--- src/rtl/fwd_hazard_unit_pkg.sv ---
// rtl/fwd_hazard_unit_pkg.sv - opcode encodings, stall FSM states and helpers for fwd_hazard_unit
package fwd_hazard_unit_pkg;

  // RV32I major opcodes seen by the EX stage
  localparam logic [6:0] R_TYPE  = 7'b0110011;
  localparam logic [6:0] I_IMM   = 7'b0010011;
  localparam logic [6:0] I_LOAD  = 7'b0000011;
  localparam logic [6:0] I_JALR  = 7'b1100111;
  localparam logic [6:0] S_TYPE  = 7'b0100011;
  localparam logic [6:0] B_TYPE  = 7'b1100011;
  localparam logic [6:0] J_JAL   = 7'b1101111;
  localparam logic [6:0] U_LUI   = 7'b0110111;
  localparam logic [6:0] U_AUIPC = 7'b0010111;

  // Width of the load-use hold down-counter
  localparam int CNT_W = 16;

  typedef enum logic [0:0] {
    FWD_IDLE = 1'b0,
    FWD_HOLD = 1'b1
  } fwd_state_e;

  // Opcodes whose operand1 comes from rs1
  function automatic logic op_fwd_rs1(input logic [6:0] op);
    return (op == R_TYPE) || (op == B_TYPE) || (op == I_IMM) ||
           (op == I_LOAD) || (op == I_JALR) || (op == S_TYPE);
  endfunction

  // Opcodes whose operand2 comes from rs2 (others carry an immediate there)
  function automatic logic op_fwd_rs2_alu(input logic [6:0] op);
    return (op == R_TYPE) || (op == B_TYPE);
  endfunction

endpackage

--- src/rtl/fwd_hazard_unit_if.sv ---
// rtl/fwd_hazard_unit_if.sv - ID/EX/forwarding bus between the pipeline and fwd_hazard_unit
interface fwd_hazard_unit_if #(
  parameter int XLEN    = 32,
  parameter int RA_W    = 5,
  parameter int NUM_FWD = 2
);
  logic                    isForw_ON;
  logic                    flush;
  logic                    id_valid;
  logic [RA_W-1:0]         id_rs1;
  logic [RA_W-1:0]         id_rs2;
  logic                    id_use_rs1;
  logic                    id_use_rs2;
  logic                    ex_regwrite;
  logic                    ex_is_load;
  logic [RA_W-1:0]         ex_rd;
  logic [6:0]              ex_op;
  logic [RA_W-1:0]         ex_rs1;
  logic [RA_W-1:0]         ex_rs2;
  logic [XLEN-1:0]         ex_data1;
  logic [XLEN-1:0]         ex_data2;
  logic [XLEN-1:0]         ex_sdata;
  logic [NUM_FWD-1:0]      fw_regwrite;
  logic [NUM_FWD*RA_W-1:0] fw_rd;
  logic [NUM_FWD*XLEN-1:0] fw_result;
  logic [XLEN-1:0]         operand1;
  logic [XLEN-1:0]         operand2;
  logic [XLEN-1:0]         sData;
  logic                    stall;
  logic                    bubble;
  logic [31:0]             fwd_cnt;
  logic [31:0]             stall_cnt;

  // Pipeline side: drives decode/execute state, consumes operands and stall control
  modport master (
    output isForw_ON, flush, id_valid, id_rs1, id_rs2, id_use_rs1, id_use_rs2,
           ex_regwrite, ex_is_load, ex_rd, ex_op, ex_rs1, ex_rs2,
           ex_data1, ex_data2, ex_sdata, fw_regwrite, fw_rd, fw_result,
    input  operand1, operand2, sData, stall, bubble, fwd_cnt, stall_cnt
  );

  // Hazard unit side
  modport slave (
    input  isForw_ON, flush, id_valid, id_rs1, id_rs2, id_use_rs1, id_use_rs2,
           ex_regwrite, ex_is_load, ex_rd, ex_op, ex_rs1, ex_rs2,
           ex_data1, ex_data2, ex_sdata, fw_regwrite, fw_rd, fw_result,
    output operand1, operand2, sData, stall, bubble, fwd_cnt, stall_cnt
  );
endinterface

--- src/rtl/fwd_hazard_unit_fwd_sel.sv ---
// rtl/fwd_hazard_unit_fwd_sel.sv - priority match of one source register over the forwarding stages
module fwd_hazard_unit_fwd_sel #(
  parameter int XLEN    = 32,
  parameter int RA_W    = 5,
  parameter int NUM_FWD = 2
) (
  input  logic [RA_W-1:0]         rs,
  input  logic [NUM_FWD-1:0]      fw_regwrite,
  input  logic [NUM_FWD*RA_W-1:0] fw_rd,
  input  logic [NUM_FWD*XLEN-1:0] fw_result,
  output logic                    hit,
  output logic [XLEN-1:0]         value
);

  // Walk oldest to youngest so the lowest-index (youngest) match overrides; x0 never matches
  always_comb begin
    hit   = 1'b0;
    value = '0;
    for (int i = NUM_FWD - 1; i >= 0; i--) begin
      if (fw_regwrite[i] && (fw_rd[i*RA_W +: RA_W] == rs) && (rs != '0)) begin
        hit   = 1'b1;
        value = fw_result[i*XLEN +: XLEN];
      end
    end
  end

endmodule

--- src/rtl/fwd_hazard_unit.sv ---
// rtl/fwd_hazard_unit.sv - EX operand forwarding and ID load-use stall control; FWD_PERF_CNT_EN adds perf counters
module fwd_hazard_unit
  import fwd_hazard_unit_pkg::*;
#(
  parameter int XLEN     = 32,
  parameter int RA_W     = 5,
  parameter int NUM_FWD  = 2,
  parameter int LOAD_LAT = 1
) (
  input logic            clk,
  input logic            reset,
  fwd_hazard_unit_if.slave bus
);

  logic            hit1, hit2;
  logic [XLEN-1:0] val1, val2;
  logic            fwd_op1, fwd_op2, fwd_sd;
  logic            rs1_cand, rs2_cand;
  logic            lu1, lu2, load_use;
  logic            raw1, raw2, raw_hazard;
  logic            hold_stall;
  logic            stall_int;
  fwd_state_e      state, state_nx;
  logic [CNT_W-1:0] cnt, cnt_nx;

  fwd_hazard_unit_fwd_sel #(.XLEN(XLEN), .RA_W(RA_W), .NUM_FWD(NUM_FWD)) u_sel_rs1 (
    .rs          (bus.ex_rs1),
    .fw_regwrite (bus.fw_regwrite),
    .fw_rd       (bus.fw_rd),
    .fw_result   (bus.fw_result),
    .hit         (hit1),
    .value       (val1)
  );

  fwd_hazard_unit_fwd_sel #(.XLEN(XLEN), .RA_W(RA_W), .NUM_FWD(NUM_FWD)) u_sel_rs2 (
    .rs          (bus.ex_rs2),
    .fw_regwrite (bus.fw_regwrite),
    .fw_rd       (bus.fw_rd),
    .fw_result   (bus.fw_result),
    .hit         (hit2),
    .value       (val2)
  );

  // Operand mux: pass-through unless forwarding is on and the opcode really reads the register
  always_comb begin
    fwd_op1 = 1'b0;
    fwd_op2 = 1'b0;
    fwd_sd  = 1'b0;
    if (bus.isForw_ON) begin
      fwd_op1 = hit1 && op_fwd_rs1(bus.ex_op);
      fwd_op2 = hit2 && op_fwd_rs2_alu(bus.ex_op);
      fwd_sd  = hit2 && (bus.ex_op == S_TYPE);
    end
  end

  assign bus.operand1 = fwd_op1 ? val1 : bus.ex_data1;
  assign bus.operand2 = fwd_op2 ? val2 : bus.ex_data2;
  assign bus.sData    = fwd_sd  ? val2 : bus.ex_sdata;

  assign rs1_cand = bus.id_valid && bus.id_use_rs1 && (bus.id_rs1 != '0);
  assign rs2_cand = bus.id_valid && bus.id_use_rs2 && (bus.id_rs2 != '0);

  assign lu1      = bus.ex_is_load && bus.ex_regwrite && (bus.ex_rd == bus.id_rs1);
  assign lu2      = bus.ex_is_load && bus.ex_regwrite && (bus.ex_rd == bus.id_rs2);
  assign load_use = bus.isForw_ON && ((rs1_cand && lu1) || (rs2_cand && lu2));

  // Without forwarding, any in-flight writer of an ID source is a hazard
  always_comb begin
    raw1 = bus.ex_regwrite && (bus.ex_rd == bus.id_rs1);
    raw2 = bus.ex_regwrite && (bus.ex_rd == bus.id_rs2);
    for (int i = 0; i < NUM_FWD; i++) begin
      if (bus.fw_regwrite[i] && (bus.fw_rd[i*RA_W +: RA_W] == bus.id_rs1)) raw1 = 1'b1;
      if (bus.fw_regwrite[i] && (bus.fw_rd[i*RA_W +: RA_W] == bus.id_rs2)) raw2 = 1'b1;
    end
  end

  assign raw_hazard = !bus.isForw_ON && ((rs1_cand && raw1) || (rs2_cand && raw2));

  // Stall FSM state and hold counter
  always_ff @(posedge clk or posedge reset) begin
    if (reset) begin
      state <= FWD_IDLE;
      cnt   <= '0;
    end else begin
      state <= state_nx;
      cnt   <= cnt_nx;
    end
  end

  // Next state: a load-use hit stalls immediately and holds for the remaining LOAD_LAT-1 cycles
  always_comb begin
    state_nx   = state;
    cnt_nx     = cnt;
    hold_stall = 1'b0;
    case (state)
      FWD_IDLE: begin
        if (!bus.flush && load_use) begin
          hold_stall = 1'b1;
          if (LOAD_LAT > 1) begin
            state_nx = FWD_HOLD;
            cnt_nx   = CNT_W'(LOAD_LAT - 1);
          end
        end
      end
      FWD_HOLD: begin
        if (bus.flush) begin
          state_nx = FWD_IDLE;
          cnt_nx   = '0;
        end else begin
          hold_stall = 1'b1;
          cnt_nx     = cnt - CNT_W'(1);
          if (cnt == CNT_W'(1)) state_nx = FWD_IDLE;
        end
      end
      default: begin
        state_nx = FWD_IDLE;
        cnt_nx   = '0;
      end
    endcase
  end

  // Flush wins over every stall source
  assign stall_int  = !bus.flush && (hold_stall || raw_hazard);
  assign bus.stall  = stall_int;
  assign bus.bubble = stall_int;

`ifdef FWD_PERF_CNT_EN
  logic [31:0] fwd_cnt_q, stall_cnt_q;

  // Event counters, free-running and wrapping
  always_ff @(posedge clk or posedge reset) begin
    if (reset) begin
      fwd_cnt_q   <= '0;
      stall_cnt_q <= '0;
    end else begin
      if (fwd_op1 || fwd_op2 || fwd_sd) fwd_cnt_q <= fwd_cnt_q + 32'd1;
      if (stall_int) stall_cnt_q <= stall_cnt_q + 32'd1;
    end
  end

  assign bus.fwd_cnt   = fwd_cnt_q;
  assign bus.stall_cnt = stall_cnt_q;
`else
  assign bus.fwd_cnt   = '0;
  assign bus.stall_cnt = '0;
`endif

endmodule
--- src/flat_wrapper.sv ---
// flat-port wrapper written by rule: the top's interface ports become plain ports
module fwd_hazard_unit_flat import fwd_hazard_unit_pkg::*;
#(
  parameter int XLEN     = 32,
  parameter int RA_W     = 5,
  parameter int NUM_FWD  = 2,
  parameter int LOAD_LAT = 1
)
  (clk, reset, bus_isForw_ON, bus_flush, bus_id_valid, bus_id_rs1, bus_id_rs2, bus_id_use_rs1, bus_id_use_rs2, bus_ex_regwrite, bus_ex_is_load, bus_ex_rd, bus_ex_op, bus_ex_rs1, bus_ex_rs2, bus_ex_data1, bus_ex_data2, bus_ex_sdata, bus_fw_regwrite, bus_fw_rd, bus_fw_result, bus_operand1, bus_operand2, bus_sData, bus_stall, bus_bubble, bus_fwd_cnt, bus_stall_cnt);
  fwd_hazard_unit_if #(.XLEN(XLEN), .RA_W(RA_W), .NUM_FWD(NUM_FWD)) bus_i ();
  input logic clk;
  input logic reset;
  input wire logic [$bits(bus_i.isForw_ON)-1:0] bus_isForw_ON;
  input wire logic [$bits(bus_i.flush)-1:0] bus_flush;
  input wire logic [$bits(bus_i.id_valid)-1:0] bus_id_valid;
  input wire logic [$bits(bus_i.id_rs1)-1:0] bus_id_rs1;
  input wire logic [$bits(bus_i.id_rs2)-1:0] bus_id_rs2;
  input wire logic [$bits(bus_i.id_use_rs1)-1:0] bus_id_use_rs1;
  input wire logic [$bits(bus_i.id_use_rs2)-1:0] bus_id_use_rs2;
  input wire logic [$bits(bus_i.ex_regwrite)-1:0] bus_ex_regwrite;
  input wire logic [$bits(bus_i.ex_is_load)-1:0] bus_ex_is_load;
  input wire logic [$bits(bus_i.ex_rd)-1:0] bus_ex_rd;
  input wire logic [$bits(bus_i.ex_op)-1:0] bus_ex_op;
  input wire logic [$bits(bus_i.ex_rs1)-1:0] bus_ex_rs1;
  input wire logic [$bits(bus_i.ex_rs2)-1:0] bus_ex_rs2;
  input wire logic [$bits(bus_i.ex_data1)-1:0] bus_ex_data1;
  input wire logic [$bits(bus_i.ex_data2)-1:0] bus_ex_data2;
  input wire logic [$bits(bus_i.ex_sdata)-1:0] bus_ex_sdata;
  input wire logic [$bits(bus_i.fw_regwrite)-1:0] bus_fw_regwrite;
  input wire logic [$bits(bus_i.fw_rd)-1:0] bus_fw_rd;
  input wire logic [$bits(bus_i.fw_result)-1:0] bus_fw_result;
  output wire logic [$bits(bus_i.operand1)-1:0] bus_operand1;
  output wire logic [$bits(bus_i.operand2)-1:0] bus_operand2;
  output wire logic [$bits(bus_i.sData)-1:0] bus_sData;
  output wire logic [$bits(bus_i.stall)-1:0] bus_stall;
  output wire logic [$bits(bus_i.bubble)-1:0] bus_bubble;
  output wire logic [$bits(bus_i.fwd_cnt)-1:0] bus_fwd_cnt;
  output wire logic [$bits(bus_i.stall_cnt)-1:0] bus_stall_cnt;
  assign bus_i.isForw_ON = bus_isForw_ON;
  assign bus_i.flush = bus_flush;
  assign bus_i.id_valid = bus_id_valid;
  assign bus_i.id_rs1 = bus_id_rs1;
  assign bus_i.id_rs2 = bus_id_rs2;
  assign bus_i.id_use_rs1 = bus_id_use_rs1;
  assign bus_i.id_use_rs2 = bus_id_use_rs2;
  assign bus_i.ex_regwrite = bus_ex_regwrite;
  assign bus_i.ex_is_load = bus_ex_is_load;
  assign bus_i.ex_rd = bus_ex_rd;
  assign bus_i.ex_op = bus_ex_op;
  assign bus_i.ex_rs1 = bus_ex_rs1;
  assign bus_i.ex_rs2 = bus_ex_rs2;
  assign bus_i.ex_data1 = bus_ex_data1;
  assign bus_i.ex_data2 = bus_ex_data2;
  assign bus_i.ex_sdata = bus_ex_sdata;
  assign bus_i.fw_regwrite = bus_fw_regwrite;
  assign bus_i.fw_rd = bus_fw_rd;
  assign bus_i.fw_result = bus_fw_result;
  assign bus_operand1 = bus_i.operand1;
  assign bus_operand2 = bus_i.operand2;
  assign bus_sData = bus_i.sData;
  assign bus_stall = bus_i.stall;
  assign bus_bubble = bus_i.bubble;
  assign bus_fwd_cnt = bus_i.fwd_cnt;
  assign bus_stall_cnt = bus_i.stall_cnt;
  fwd_hazard_unit #(.XLEN(XLEN), .RA_W(RA_W), .NUM_FWD(NUM_FWD), .LOAD_LAT(LOAD_LAT)) u_core (.clk(clk), .reset(reset), .bus(bus_i));
endmodule
--- config.mk ---
export PLATFORM = ihp-sg13g2
export DESIGN_NAME = fwd_hazard_unit_flat
export DESIGN_NICKNAME = d
export VERILOG_FILES = /design/src/rtl/fwd_hazard_unit_pkg.sv /design/src/rtl/fwd_hazard_unit_if.sv /design/src/rtl/fwd_hazard_unit_fwd_sel.sv /design/src/rtl/fwd_hazard_unit.sv /design/src/flat_wrapper.sv
export SDC_FILE = /design/constraint.sdc
export NUM_CORES = 1
export LEC_CHECK = 0
export ABC_AREA = 1
export BUFFER_PORTS_ARGS = -buffer_cell sg13g2_buf_4
export CORE_ASPECT_RATIO = 2
export CORE_MARGIN = 24
export CORE_UTILIZATION = 45
export CTS_CLUSTER_SIZE = 8
export DETAILED_ROUTE_END_ITERATION = 12
export PLACE_DENSITY = 0.83
export SETUP_SLACK_MARGIN = 0.2
export SYNTH_ARGS = -nofsm -noshare
export SYNTH_HDL_FRONTEND = slang
export SYNTH_SLANG_ARGS = --single-unit
export TNS_END_PERCENT = 100
--- constraint.sdc ---
create_clock -name clk -period 1.95 [get_ports clk]
set_input_delay 0 -clock clk [delete_from_list [all_inputs] [get_ports clk]]
set_output_delay 0 -clock clk [all_outputs]
set_load 0.05 [all_outputs]
--- ihp-sg13g2_excerpts/config.mk ---
# Excerpt of ihp-sg13g2/config.mk
# A value set with ?= is a default, which the design's own settings replace.
export DONT_USE_CELLS += \
sg13g2_lgcp_1 \
sg13g2_sighold \
sg13g2_slgcp_1 \
sg13g2_dfrbp_2
export CORE_MARGIN ?= 17.5
export PLACE_DENSITY ?= 0.65
export MIN_ROUTING_LAYER    ?= Metal2
export MAX_ROUTING_LAYER    ?= Metal5
--- ihp-sg13g2_excerpts/tech.lef ---
# Excerpt of ihp-sg13g2/lef/sg13g2_tech.lef
LAYER Metal2
  TYPE ROUTING ;
  DIRECTION VERTICAL ;
  PITCH 0.48 ;
  WIDTH 0.20 ;
END Metal2
LAYER Metal3
  TYPE ROUTING ;
  DIRECTION HORIZONTAL ;
  PITCH 0.42 ;
  WIDTH 0.20 ;
END Metal3
LAYER Metal4
  TYPE ROUTING ;
  DIRECTION VERTICAL ;
  PITCH 0.48 ;
  WIDTH 0.20 ;
END Metal4
LAYER Metal5
  TYPE ROUTING ;
  DIRECTION HORIZONTAL ;
  PITCH 0.42 ;
  WIDTH 0.20 ;
END Metal5
# Excerpt of ihp-sg13g2/lef/sg13g2_stdcell.lef
SITE CoreSite
  CLASS CORE ;
  SIZE 0.48 BY 3.78 ;
END CoreSite
--- ihp-sg13g2_excerpts/setRC.tcl ---
# Excerpt of ihp-sg13g2/setRC.tcl
# kohm/um and pF/um, for estimates until the routed wires are extracted.
set_layer_rc -layer Metal2 -resistance 2.53519E-03 -capacitance 1.69121E-04
set_layer_rc -layer Metal3 -resistance 1.54329E-03 -capacitance 1.82832E-04
set_layer_rc -layer Metal4 -resistance 6.31424E-04 -capacitance 1.66454E-04
set_layer_rc -layer Metal5 -resistance 6.84051E-04 -capacitance 8.57431E-05
set_wire_rc -signal -resistance 2.07259E-03 -capacitance 1.73072E-04
set_wire_rc -clock -resistance 2.48603E-03 -capacitance 1.44812E-04
--- ihp-sg13g2_excerpts/cells.lib ---
/* Parts of the Liberty data used for synthesis and timing (excerpt, values as in the source).
   Cells: for some kinds of gate, the type with the most total area after synthesis (run 1). It also
   covers part of the worst setup path after layout (run 1). Some of that path's arcs have their
   delay table, with only the index points near the path's slews and loads. Where several tables fit
   an arc's edges, the slowest sets its delay; tables that set no delay on this path are left out.
   Everything else is left out. */
/* ihp-sg13g2/lib/sg13g2_stdcell_typ_1p20V_25C.lib */
library (sg13g2_stdcell_typ_1p20V_25C) {
  delay_model : table_lookup;
  capacitive_load_unit (1,pf);
  leakage_power_unit : "1pW";
  time_unit : "1ns";
  voltage_unit : "1V";
  nom_temperature : 25;
  nom_voltage : 1.2;
  operating_conditions (sg13g2_stdcell_typ_1p20V_25C) {
    process : 1;
    temperature : 25;
    voltage : 1.2;
  }
  lu_table_template (TIMING_DELAY_7x7ds1) {
    variable_1 : input_net_transition;
    variable_2 : total_output_net_capacitance;
  }
  cell (sg13g2_buf_1) {
    area : 7.2576;
    cell_leakage_power : 110.317;
    pin (X) {
      direction : "output";
      function : "A";
      timing () {
        related_pin : "A";
        timing_sense : positive_unate;
        timing_type : combinational;
        cell_rise (TIMING_DELAY_7x7ds1) {
          index_1 ("0.0186, 0.0966, 0.174");
          index_2 ("0.001, 0.0234, 0.039, 0.0648");
          values ( \
            "0.0497009, 0.115315, 0.158891, 0.230819", \
            "0.0829743, 0.149228, 0.192875, 0.26469", \
            "0.103788, 0.170779, 0.214343, 0.286279" \
          );
        }
      }
    }
    pin (A) {
      direction : "input";
      capacitance : 0.00226339;
      rise_capacitance : 0.00229273;
      fall_capacitance : 0.00223405;
    }
  }
  cell (sg13g2_dfrbpq_1) {
    area : 48.9888;
    cell_leakage_power : 510.516;
    pin (Q) {
      direction : "output";
      function : "IQ";
    }
    pin (CLK) {
      direction : "input";
      capacitance : 0.00276968;
      rise_capacitance : 0.00296935;
      fall_capacitance : 0.00253673;
    }
    pin (D) {
      direction : "input";
      capacitance : 0.00141962;
      rise_capacitance : 0.00140953;
      fall_capacitance : 0.00142972;
    }
    pin (RESET_B) {
      direction : "input";
      capacitance : 0.00508666;
      rise_capacitance : 0.00509659;
      fall_capacitance : 0.00507838;
    }
    ff (IQ,IQN) {
      clear : "RESET_B'";
      clocked_on : "CLK";
      next_state : "D";
    }
  }
  cell (sg13g2_nand2_1) {
    area : 7.2576;
    cell_leakage_power : 81.2456;
    pin (Y) {
      direction : "output";
      function : "!(A*B)";
      timing () {
        related_pin : "A";
        timing_sense : negative_unate;
        timing_type : combinational;
        cell_fall (TIMING_DELAY_7x7ds1) {
          index_1 ("0.0966, 0.174");
          index_2 ("0.001, 0.0234");
          values ( \
            "0.0529312, 0.165599", \
            "0.0657727, 0.201198" \
          );
        }
      }
    }
    pin (A) {
      direction : "input";
      capacitance : 0.00288593;
      rise_capacitance : 0.00292764;
      fall_capacitance : 0.00284422;
    }
    pin (B) {
      direction : "input";
      capacitance : 0.00297812;
      rise_capacitance : 0.00309603;
      fall_capacitance : 0.0028602;
    }
  }
  cell (sg13g2_nor2b_1) {
    area : 9.072;
    pin (Y) {
      direction : "output";
      function : "!(A+!B_N)";
      timing () {
        related_pin : "B_N";
        timing_sense : positive_unate;
        timing_type : combinational;
        cell_fall (TIMING_DELAY_7x7ds1) {
          index_1 ("0.0186, 0.0966, 0.174");
          index_2 ("0.001, 0.0234, 0.039");
          values ( \
            "0.0589287, 0.112919, 0.147915", \
            "0.0923238, 0.147495, 0.182569", \
            "0.113054, 0.169206, 0.204346" \
          );
        }
      }
    }
    pin (A) {
      direction : "input";
      capacitance : 0.00292348;
      rise_capacitance : 0.00299738;
      fall_capacitance : 0.00284958;
    }
    pin (B_N) {
      direction : "input";
      capacitance : 0.00226593;
      rise_capacitance : 0.00229613;
      fall_capacitance : 0.00223574;
    }
  }
  cell (sg13g2_o21ai_1) {
    area : 9.072;
    cell_leakage_power : 126.64;
    pin (Y) {
      direction : "output";
      function : "!((A1+A2)*B1)";
      timing () {
        related_pin : "B1";
        timing_sense : negative_unate;
        timing_type : combinational;
        when : "(!A1 * A2)";
        cell_rise (TIMING_DELAY_7x7ds1) {
          index_1 ("0.0186, 0.0966");
          index_2 ("0.001, 0.0234, 0.039");
          values ( \
            "0.0262113, 0.103863, 0.156151", \
            "0.049992, 0.147256, 0.200681" \
          );
        }
      }
    }
    pin (A1) {
      direction : "input";
      capacitance : 0.00337155;
      rise_capacitance : 0.00346418;
      fall_capacitance : 0.00327892;
    }
    pin (A2) {
      direction : "input";
      capacitance : 0.0033406;
      rise_capacitance : 0.00352754;
      fall_capacitance : 0.00315366;
    }
    pin (B1) {
      direction : "input";
      capacitance : 0.00320963;
      rise_capacitance : 0.00329962;
      fall_capacitance : 0.00311964;
    }
  }
}
Use of the excerpt's cells after synthesis (run 1)
Cells by type
  nand2_1: number 341, area of all instances 2474.8 um^2
  dfrbpq_1: number 17, area of all instances 832.8 um^2
  o21ai_1: number 80, area of all instances 725.8 um^2
  buf_1: number 66, area of all instances 479.0 um^2
  nor2b_1: number 5, area of all instances 45.4 um^2
  types not in the excerpt (29): number 311, area of all instances 3652.2 um^2
  total: number 820, area of all instances 8209.9 um^2

Cell delays on the worst setup path of the routed design (run 1)
With extracted wires. A load is pins plus wire; the timer also models wire resistance, so a delay can differ from the table's value at that load.
Start of the path
  kind: input to output
  arrival at the input port: 0.0000 ns
Arcs
  buf_4: pins A to X, transitions fall to fall, input wire delay 0.0001 ns, slew at the input 0.0002 ns, fanout 5, load 0.0257 pF, arc delay 0.0706 ns, arrival at the output 0.0706 ns
  nor3_2: pins A to Y, transitions fall to rise, input wire delay 0.0002 ns, slew at the input 0.0326 ns, fanout 1, load 0.0051 pF, arc delay 0.0926 ns, arrival at the output 0.1634 ns
  nand3_1: pins A to Y, transitions rise to fall, input wire delay 0.0000 ns, slew at the input 0.0685 ns, fanout 2, load 0.0094 pF, arc delay 0.1137 ns, arrival at the output 0.2772 ns
  nor2b_1: pins B_N to Y, transitions fall to fall, input wire delay 0.0000 ns, slew at the input 0.1029 ns, fanout 1, load 0.0060 pF, arc delay 0.1062 ns, arrival at the output 0.3835 ns
  nand2_2: pins B to Y, transitions fall to rise, input wire delay 0.0000 ns, slew at the input 0.0336 ns, fanout 5, load 0.0357 pF, arc delay 0.0812 ns, arrival at the output 0.4647 ns
  buf_1: pins A to X, transitions rise to rise, input wire delay 0.0012 ns, slew at the input 0.0851 ns, fanout 7, load 0.0297 pF, arc delay 0.1615 ns, arrival at the output 0.6274 ns
  buf_1: pins A to X, transitions rise to rise, input wire delay 0.0001 ns, slew at the input 0.1268 ns, fanout 8, load 0.0368 pF, arc delay 0.1947 ns, arrival at the output 0.8223 ns
  buf_1: pins A to X, transitions rise to rise, input wire delay 0.0007 ns, slew at the input 0.1556 ns, fanout 8, load 0.0383 pF, arc delay 0.2067 ns, arrival at the output 1.0298 ns
  nand2_1: pins A to Y, transitions rise to fall, input wire delay 0.0005 ns, slew at the input 0.1617 ns, fanout 1, load 0.0040 pF, arc delay 0.0812 ns, arrival at the output 1.1115 ns
  o21ai_1: pins B1 to Y, transitions fall to rise, input wire delay 0.0000 ns, slew at the input 0.0586 ns, fanout 2, load 0.0126 pF, arc delay 0.0836 ns, arrival at the output 1.1951 ns
  nand2_1: pins A to Y, transitions rise to fall, input wire delay 0.0002 ns, slew at the input 0.1618 ns, fanout 1, load 0.0052 pF, arc delay 0.0882 ns, arrival at the output 1.2835 ns
  nand2_1: pins A to Y, transitions fall to rise, input wire delay 0.0001 ns, slew at the input 0.0640 ns, fanout 1, load 0.0064 pF, arc delay 0.0535 ns, arrival at the output 1.3370 ns
  buf_4: pins A to X, transitions rise to rise, input wire delay 0.0000 ns, slew at the input 0.0442 ns, fanout 1, load 0.0577 pF, arc delay 0.1302 ns, arrival at the output 1.4673 ns
End of the path
  data arrival time: 1.4688 ns
  data required time: 1.9500 ns
  path slack: 0.4812 ns

==> results of run 1 <==
logic make-up after synthesis:
family | count (synthesis)
compound gates | 105
xor+xnor | 27
buf+inv | 178
flops | 17
other cells | 1
simple gates | 492
cell type report:
class	count	area (µm²)	share of cell area [%]
flip-flops and latches	17	833	6.83
repair buffers	359	4880	40.0
tie cells	64	464	3.81
inverters	75	486	3.99
clock buffers	5	118	0.968
multi-input cells	624	5400	44.3
clock inverters	3	16.3	0.134
worst reg2reg max path, stage by stage, from the launching register on:
cell      delay, ps
dfrbpq_1        210
inv_1            60
nand4_1         230
inv_1            90
nand2b_2         60
nor2_1           60
nand2b_1         70
nor2_2          100
nand2_2          80
a21oi_1         100
per-layer routing:
| layer | vias to the layer above | wire length (µm) | GRT usage, % |
|---|---|---|---|
| Metal5 | - | 0 | 0 |
| Metal4 | 0 | 1820 | 0.669 |
| Metal3 | 234 | 16100 | 20.5 |
| Metal2 | 2633 | 15000 | 29.2 |
| Metal1 | 3061 | - | - |
path summary, 6_finish.rpt:
| check | startpoint | endpoint | slack [ps] | cells after the start |
|---|---|---|---|---|
| worst max-delay path | bus_ex_rs2[0] | bus_sData[22] | 480 | 13 |
| worst min-delay path | reset | u_core.state | 80 | 2 |
| worst max register to register | u_core.cnt[8] | u_core.cnt[14] | 760 | 9 |
| worst min register to register | u_core.cnt[9] | u_core.cnt[9] | 310 | 2 |
| max in group asynchronous | reset | u_core.cnt[2] | 1570 | 3 |
| min in group clk | bus_flush | u_core.state | 80 | 4 |
synthesized netlist by cell type (all sizes together):
library cell  instances
a221oi                1
buf                 103
nor3                 13
and3                  1
nor4                  8
nand3                 8
and2                  1
nor2b                 7
o21ai                80
dfrbpq               17
nand4                 5
nand2b                5
xnor2                 9
nor2                 31
nand2               412
tielo                 1
nand3b                1
a21oi                18
inv                  75
a22oi                 6
xor2                 18
metrics by stage:
step,utilization [%],setup WS [ps],instance area (µm²)
floorplan,-,779,8670
global placement,68.5,502,12100
detailed placement,68.5,496,12100
CTS,69.2,489,12200
global route,69.2,337,12200
finish,69.2,481,12200
registers in the layout, indices dropped and copies added, names as in the netlist:
| signal | cells |
|---|---|
| u_core.state | 1 |
| u_core.cnt | 16 |
where the power goes:
part	internal [W]	switching (W)
Sequential	0.000430	0
Combinational	0.000395	0.000546
Clock	0.000193	0.000102
==> impl_metrics.yaml, run 1 <==
outcome:
  outcome: "finished clean"
sta:
  rsz0062_at_grt: "false"
  drv_fanout: 0
  hold_viol_final: 0
  report.final.slew_viol_count: 0
  worstMarginPinSlew_ps: 252
  max_freq_mhz: 681
  period_minus_slack_ps: 1470
  setup_violations: 0
  finalCritPeriodShare_pct: 75.3
  hold_ws_ps: 79.9
  relSlewSlack_pct: 90.0
  tns_ps: 0
  skew_ps: 1.75
final_layout:
  final_cell_mix: "341 x nand2_1, 310 x buf_4, 80 x o21ai_1, 71 x nand2_2, 69 x inv_1"
  diodes: 0
  finalNonFillerCells: 1147
  area_delta_synth_final_pct: 48.5
  final_common_cell: "nand2_1"
  fillCellCount: 1004
  nNetsFinal: 1359
  drive_above_1_share_pct: 36.0
route:
  wirelength_um: 32900
  via_count: 5928
  vias_per_cell: 5.17
  drc: 0
  drt_iter0_markers: 506
  dr.pass1.iters: 4
  wl_per_cell_um: 28.7
  ant_nets: 0
floorplan:
  die_w_um: 144
  core_um2: 17600
  die_h_um: 239
  die_area_um2: 34300
  num_io_pins: 375
  rows: 49
  taps: 0
  start_util_pct: 46.6
synth:
  syn_avg_cell_area_um2: 10.0
  synth_top_area_share_pct: 30.1
  synth_seq_cells: 17
  netlist_top_cells_area: "nand2_1 30%, dfrbpq_1 10%, nand2_2 9.4%"
  synth_xor_area_share_pct: 4.77
  synth_area_um2: 8210
  synth_simple_gate_area_share_pct: 49.1
  synth_cells: 820
  yosysTopAreaCell: "nand2_1"
  synthMuxAreaShare_pct: 0
  synth-compound-area-share_pct: 11.9
  synth_comb_area_leader: "simple AND/OR/NAND/NOR gates"
  yosysUniqueCellTypes: 34
  synth_warnings: 1
  seq_area_frac_synth_pct: 10.1
power_and_ir_drop:
  design_power_total_w: 0.00167
  p_per_area_nw_per_um2: 137
  ir_drop_uv: 7700
  p_leak_nw: 428
place:
  gp_congestion: 0.651
  dpl.hpwl_um: 30200
  port_buffers: 310
  dp_cells: 1139
critical_path:
  worst_setup_path_end_kind: "output pin"
  cp_num_buf_inv: 5
  cp_data_arrival_time_ps: 1470
  crit_fanout: 8
  path_cells: "buf_4, nor3_2, nand3_1, nor2b_1, nand2_2, buf_1, buf_1, buf_1, nand2_1, o21ai_1, nand2_1, nand2_1, buf_4"
  crit_type: "primary input to output pin"
  critPathRequiredTime_ps: 1950
  slowest_delay_ps: 210
  start_kind: "primary input"
  cp_top_family: "buffers and inverters"
  critical_path.slowest_cell: "buf_1"
clocking:
  cts_tree: "built"
  root_buffer: "buf_8"
  cts-hold-fix-buffers: 0
  post_cts_resized: 0
  insertion_delay_ps: 140
  clockBufferDepth: 2
  post_cts.repair.setup_buffers: 0
  path_clk_slew_ps: 30
  cts_sinks: 17
  htree_levels: 2
  cts_made_buffers: 5
global_route:
  grt-ovfl-total: 0
  grt_pass1_vias: 5671
  grt_usage_pct: 12.4
  antenna_found_initial: 0
  grt_pass1_wl_um: 45100
  grt_max_degree: 9
job:
  cap_viol_max_count: 0
hold_path:
  hold_class: "primary input to async pin"
(Power assumes the default switching activity.)
==> inputs of run 2 (changes only) <==
- CORE_UTILIZATION: 45 -> 41
- PLACE_DENSITY: 0.83 -> 0.8
- clock period: 1.95 -> 1.18 ns (I/O delays scaled with it)
==> impl_metrics.yaml, run 2 (synthesized netlist as in run 1, its figures left out) <==
outcome:
  outcome: "complete, but fails checks"
  violations: "setup timing"
critical_path:
  slowest_delay_ps: 130
  path_cells: "buf_16, inv_8, o21ai_1, nand3b_1, nor2b_1, nand2_2, buf_8, buf_8, buf_1, nand2_2, o21ai_1, nand2_1, nand2_2, buf_8"
  critical_path.slowest_cell: "buf_8"
  cp_num_buf_inv: 6
  worst_setup_path_end_kind: "output pin"
  critPathRequiredTime_ps: 1180
  start_kind: "primary input"
  cp_data_arrival_time_ps: 1240
  worstSetupPathDepth: 14
  crit_fanout: 8
  r2r_cells: 10
  cp_top_family: "simple AND/OR/NAND/NOR gates"
  crit_type: "primary input to output pin"
hold_path:
  hold_class: "primary input to flip-flop"
  holdPathStages: 4
global_route:
  grt_usage_pct: 13.3
  antenna_found_initial: 0
  grt_pass1_wl_um: 52300
  grt_max_degree: 9
  grt-ovfl-total: 0
  grt_pass1_vias: 6299
place:
  dp_slack_ps: -31.4
  port_buffers: 310
  dp_cells: 1165
  gp_congestion: 0.660
  dpl.hpwl_um: 30300
final_layout:
  diodes: 0
  largest_reg_flops: 16
  nNetsFinal: 1445
  finalNonFillerCells: 1233
  final_cell_mix: "212 x buf_4, 209 x nand2_1, 203 x nand2_2, 141 x buf_8, 80 x o21ai_1"
  largest-register: "u_core.cnt"
  area_delta_synth_final_pct: 93.3
  final_common_cell: "buf_4"
  drive_above_1_share_pct: 53.2
  largestRegisters: "u_core.cnt: 16 flops, u_core.state: 1 flops"
sta:
  setup_violations: 11
  report.final.slew_viol_count: 0
  rsz0062_at_grt: "true"
  hold_viol_final: 0
  skew_ps: 1.93
  finalWorstSetupSlack_ps: -64.1
  finalCritPeriodShare_pct: 105
  period_minus_slack_ps: 1240
  relSlewSlack_pct: 90.3
  drv_fanout: 0
  worstMarginPinSlew_ps: 244
  max_freq_mhz: 804
power_and_ir_drop:
  p_leak_nw: 474
  p_per_area_nw_per_um2: 201
  ir_drop_uv: 6920
floorplan:
  num_io_pins: 375
  die_area_um2: 36700
  core_um2: 19600
  die_w_um: 148
  die_h_um: 248
  taps: 0
  rows: 52
  start_util_pct: 41.8
clocking:
  cts_made_buffers: 5
  clockBufferDepth: 2
  path_clk_slew_ps: 20
  cts_sinks: 17
  insertion_delay_ps: 140
  htree_levels: 2
  root_buffer: "buf_8"
  cts_tree: "built"
route:
  ant_nets: 0
  wirelength_um: 43100
  wl_per_cell_um: 34.9
  via_count: 7373
  dr.pass1.iters: 5
  vias_per_cell: 5.98
  drt_iter0_markers: 960
  drc: 0
job:
  cap_viol_max_count: 0
-- run 2: changes by cell type in the layout (fill, tap and decap cells not counted), sizes merged --
| cell | change |
|---|---|
| buf | +86 |
-- run 2: layer usage --
layer / routed length, µm / share of wire [%] / up-vias / global-route usage [%]
Metal4: 4460 / 10 / 2 / 0.583
Metal3: 18900 / 44 / 646 / 21.0
Metal2: 19700 / 46 / 3479 / 32.7
Metal5: 3 / 0.0070 / - / 0
Metal1: - / - / 3246 / -
-- run 2: area by class of cell --
class	count	area (µm²)
clock buffers	5	118
clock inverters	3	16.3
fillers	678	3750
inverters	75	588
multi-input cells	624	5950
flip-flops and latches	17	844
tie cells	64	464
repair buffers	445	7900
-- run 2: repair_timing --
item | in CTS | in global routing
setup endpoints to repair | 103 | 107
pin swaps | 58 | 86
hold buffers | 0 | 0
resized for setup | 271 | 125
setup buffers | 38 | 22
-- run 2: worst paths after layout --
path                                from         endpoint  slack, ps
min                            bus_flush     u_core.state         90
max in group asynchronous          reset    u_core.cnt[1]        660
min reg2reg                u_core.cnt[2]    u_core.cnt[2]        290
max reg2reg                u_core.cnt[5]   u_core.cnt[15]         50
max                         bus_fw_rd[0]  bus_operand2[0]        -60
min in group asynchronous          reset    u_core.cnt[8]        210
-- run 2: report_power, final --
group	total, W	switching [W]	internal, W
clock network	0.000497	0.000178	0.000319
logic	0.00198	0.00106	0.000915
registers	0.000712	0	0.000712
-- run 2: stage by stage --
stage / total power, W / util [%] / TNS, ps / cell area (µm²) / hold WS [ps]
3_5_place_dp: 0.00226 / 64.1 / -33.9 / 12600 / 228
5_1_grt: 0.00330 / 80.9 / -2990 / 15900 / 99.4
3_3_place_gp: 0.00224 / 64.1 / -30.7 / 12600 / 226
6_report: 0.00319 / 80.9 / -219 / 15900 / 85.1
4_1_cts: 0.00298 / 75.6 / 0 / 14800 / 77.3
2_1_floorplan: 0.00160 / - / 0 / 8670 / 134
-- run 2: worst min-delay path, cell delays in order --
cell and delay, ps:
buf_4 70, inv_1 40, nand2_1 50, nor2_1 40
==> inputs of run 3 (changes only) <==
- BUFFER_PORTS_ARGS: -buffer_cell sg13g2_buf_4 -> -buffer_cell sg13g2_buf_2
- CORE_ASPECT_RATIO: 2 -> not set
==> impl_metrics.yaml, run 3 (synthesized netlist as in run 1, its figures left out) <==
floorplan:
  die_w_um: 190
  core_um2: 19200
  num_io_pins: 375
  die_area_um2: 35900
  die_h_um: 190
  start_util_pct: 42.8
  rows: 36
  taps: 0
power_and_ir_drop:
  p_leak_nw: 493
  switchingPower_w: 0.00127
  p_per_area_nw_per_um2: 206
  design_power_total_w: 0.00309
  ir_drop_uv: 6200
  power_frac_clock_pct: 15.8
  p_seq_share_pct: 23.1
  power.internal_w: 0.00182
  combinationalPowerShare_pct: 61.1
  p_sw_share_pct: 41.1
clocking:
  clockBufferDepth: 2
  path_clk_slew_ps: 30
  htree_levels: 2
  cts_tree: "built"
  cts_made_buffers: 5
  insertion_delay_ps: 140
  cts_sinks: 17
  root_buffer: "buf_8"
critical_path:
  critical_path.slowest_cell: "o21ai_1"
  crit_fanout: 7
  critPathRequiredTime_ps: 1180
  path_cells: "buf_16, inv_8, a22oi_1, o21ai_1, nor3_2, nand2_2, buf_8, buf_16, buf_16, o21ai_1, nand2_1, nand2_2, buf_8"
  cp_top_family: "buffers and inverters"
  cp_data_arrival_time_ps: 1280
  cp_common_cell: "buf_16"
  worst_setup_path_end_kind: "output pin"
  cp_num_buf_inv: 6
  start_kind: "primary input"
  slowest_delay_ps: 170
  worstSetupPathDepth: 13
  r2r_cells: 11
  crit_type: "primary input to output pin"
place:
  dpl.hpwl_um: 27100
  gp_congestion: 0.651
  dp_cells: 1154
  dp_slack_ps: 20.3
  place_area_um2: 10800
  port_buffers: 310
job:
  cap_viol_max_count: 0
final_layout:
  largest-register: "u_core.cnt"
  drive_above_1_share_pct: 55.6
  fin_area_um2: 15000
  final_cell_mix: "219 x nand2_2, 218 x buf_2, 193 x nand2_1, 142 x buf_8, 80 x o21ai_1"
  fillCellCount: 643
  final_common_cell: "nand2_2"
  finalNonFillerCells: 1222
  diodes: 0
  nNetsFinal: 1434
  area_delta_synth_final_pct: 82.6
  largestRegisters: "u_core.cnt: 16 flops, u_core.state: 1 flops"
  largest_reg_flops: 16
route:
  wirelength_um: 44600
  drc: 0
  dr.pass1.iters: 5
  vias_per_cell: 6.05
  ant_nets: 0
  wl_per_cell_um: 36.5
  drt_iter0_markers: 957
  via_count: 7391
hold_path:
  hold_class: "primary input to flip-flop"
  holdPathStages: 4
global_route:
  grt_pass1_wl_um: 53300
  grt_usage_pct: 13.3
  grt-ovfl-total: 0
  grt_max_degree: 9
  use_metal3_pct: 19.9
  grt_pass1_vias: 6467
  metal2_usage_pct: 34.0
  antenna_found_initial: 0
  grtUsagemetal4_pct: 1.01
  top_usage_layer: "Metal2"
sta:
  skew_ps: 3.82
  rsz0062_at_grt: "true"
  report.final.slew_viol_count: 0
  relSlewSlack_pct: 90.1
  finalWorstSetupSlack_ps: -104
  hold_ws_ps: 82.3
  max_freq_mhz: 779
  drv_fanout: 0
  hold_viol_final: 0
  period_minus_slack_ps: 1280
  setup_violations: 62
  finalCritPeriodShare_pct: 109
  worstMarginPinSlew_ps: 248
outcome:
  violations: "setup timing"
  outcome: "complete, but fails checks"
[run 3: cell count changes in the layout (fill, tap and decap cells not counted), moves of 6 or more]
cell and change:
buf_16 +6, buf_1 -16, nand2_1 -16, buf_2 +201, nand2_2 +16, buf_4 -203
[run 3: final timing paths]
path / startpoint / slack, ps / endpoint
min reg2reg: u_core.cnt[10] / 320 / u_core.cnt[10]
min: bus_flush / 80 / u_core.state
max in group asynchronous: reset / 700 / u_core.cnt[9]
max: bus_fw_rd[0] / -100 / bus_sData[1]
min in group asynchronous: reset / 210 / u_core.cnt[1]
max reg2reg: u_core.cnt[6] / 10 / u_core.cnt[15]
[run 3: stage by stage]
| step | setup TNS [ps] | util, % |
|---|---|---|
| final | -2000 | 78.1 |
| after global routing | -6990 | 78.1 |
| after CTS | 0 | 70.7 |
| after detailed placement | 0 | 56.0 |
| after global placement | 0 | 56.0 |
| after floorplan | 0 | - |
[run 3: power by group through the flow]
stage	Clock, W	Combinational, W	Sequential (W)
after global routing	0.000523	0.00195	0.000713
after global placement	0	0.00130	0.000716
after CTS	0.000494	0.00165	0.000712
after detailed placement	0	0.00131	0.000716
final	0.000488	0.00188	0.000713
after floorplan	0	0.000886	0.000716
[run 3: repair_timing]
action,in CTS,in global routing
setup buffers,36,24
resized for setup,357,180
setup endpoints to repair,105,111
endpoints found under the hold margin,0,0
hold buffers,0,0
cloned,0,0
pin swaps,126,112
[run 3: area by class of cell]
type	count	area, µm²	area share [%]
Tie cell	64	464	3.10
Sequential cell	17	847	5.65
Inverter	75	555	3.70
Clock buffer	5	118	0.787
Clock inverter	3	16.3	0.109
Multi-Input combinational cell	624	6030	40.3
Timing Repair Buffer	434	6950	46.4
[run 3: tightest hold or removal path: stages]
cell and delay (ps):
buf_2 60, inv_1 40, nand2_1 50, nor2_1 40
[run 3: layer usage]
layer | wire length, µm | vias to the layer above
Metal5 | 338 | -
Metal4 | 5850 | 43
Metal3 | 18000 | 689
Metal2 | 20400 | 3446
Metal1 | - | 3213
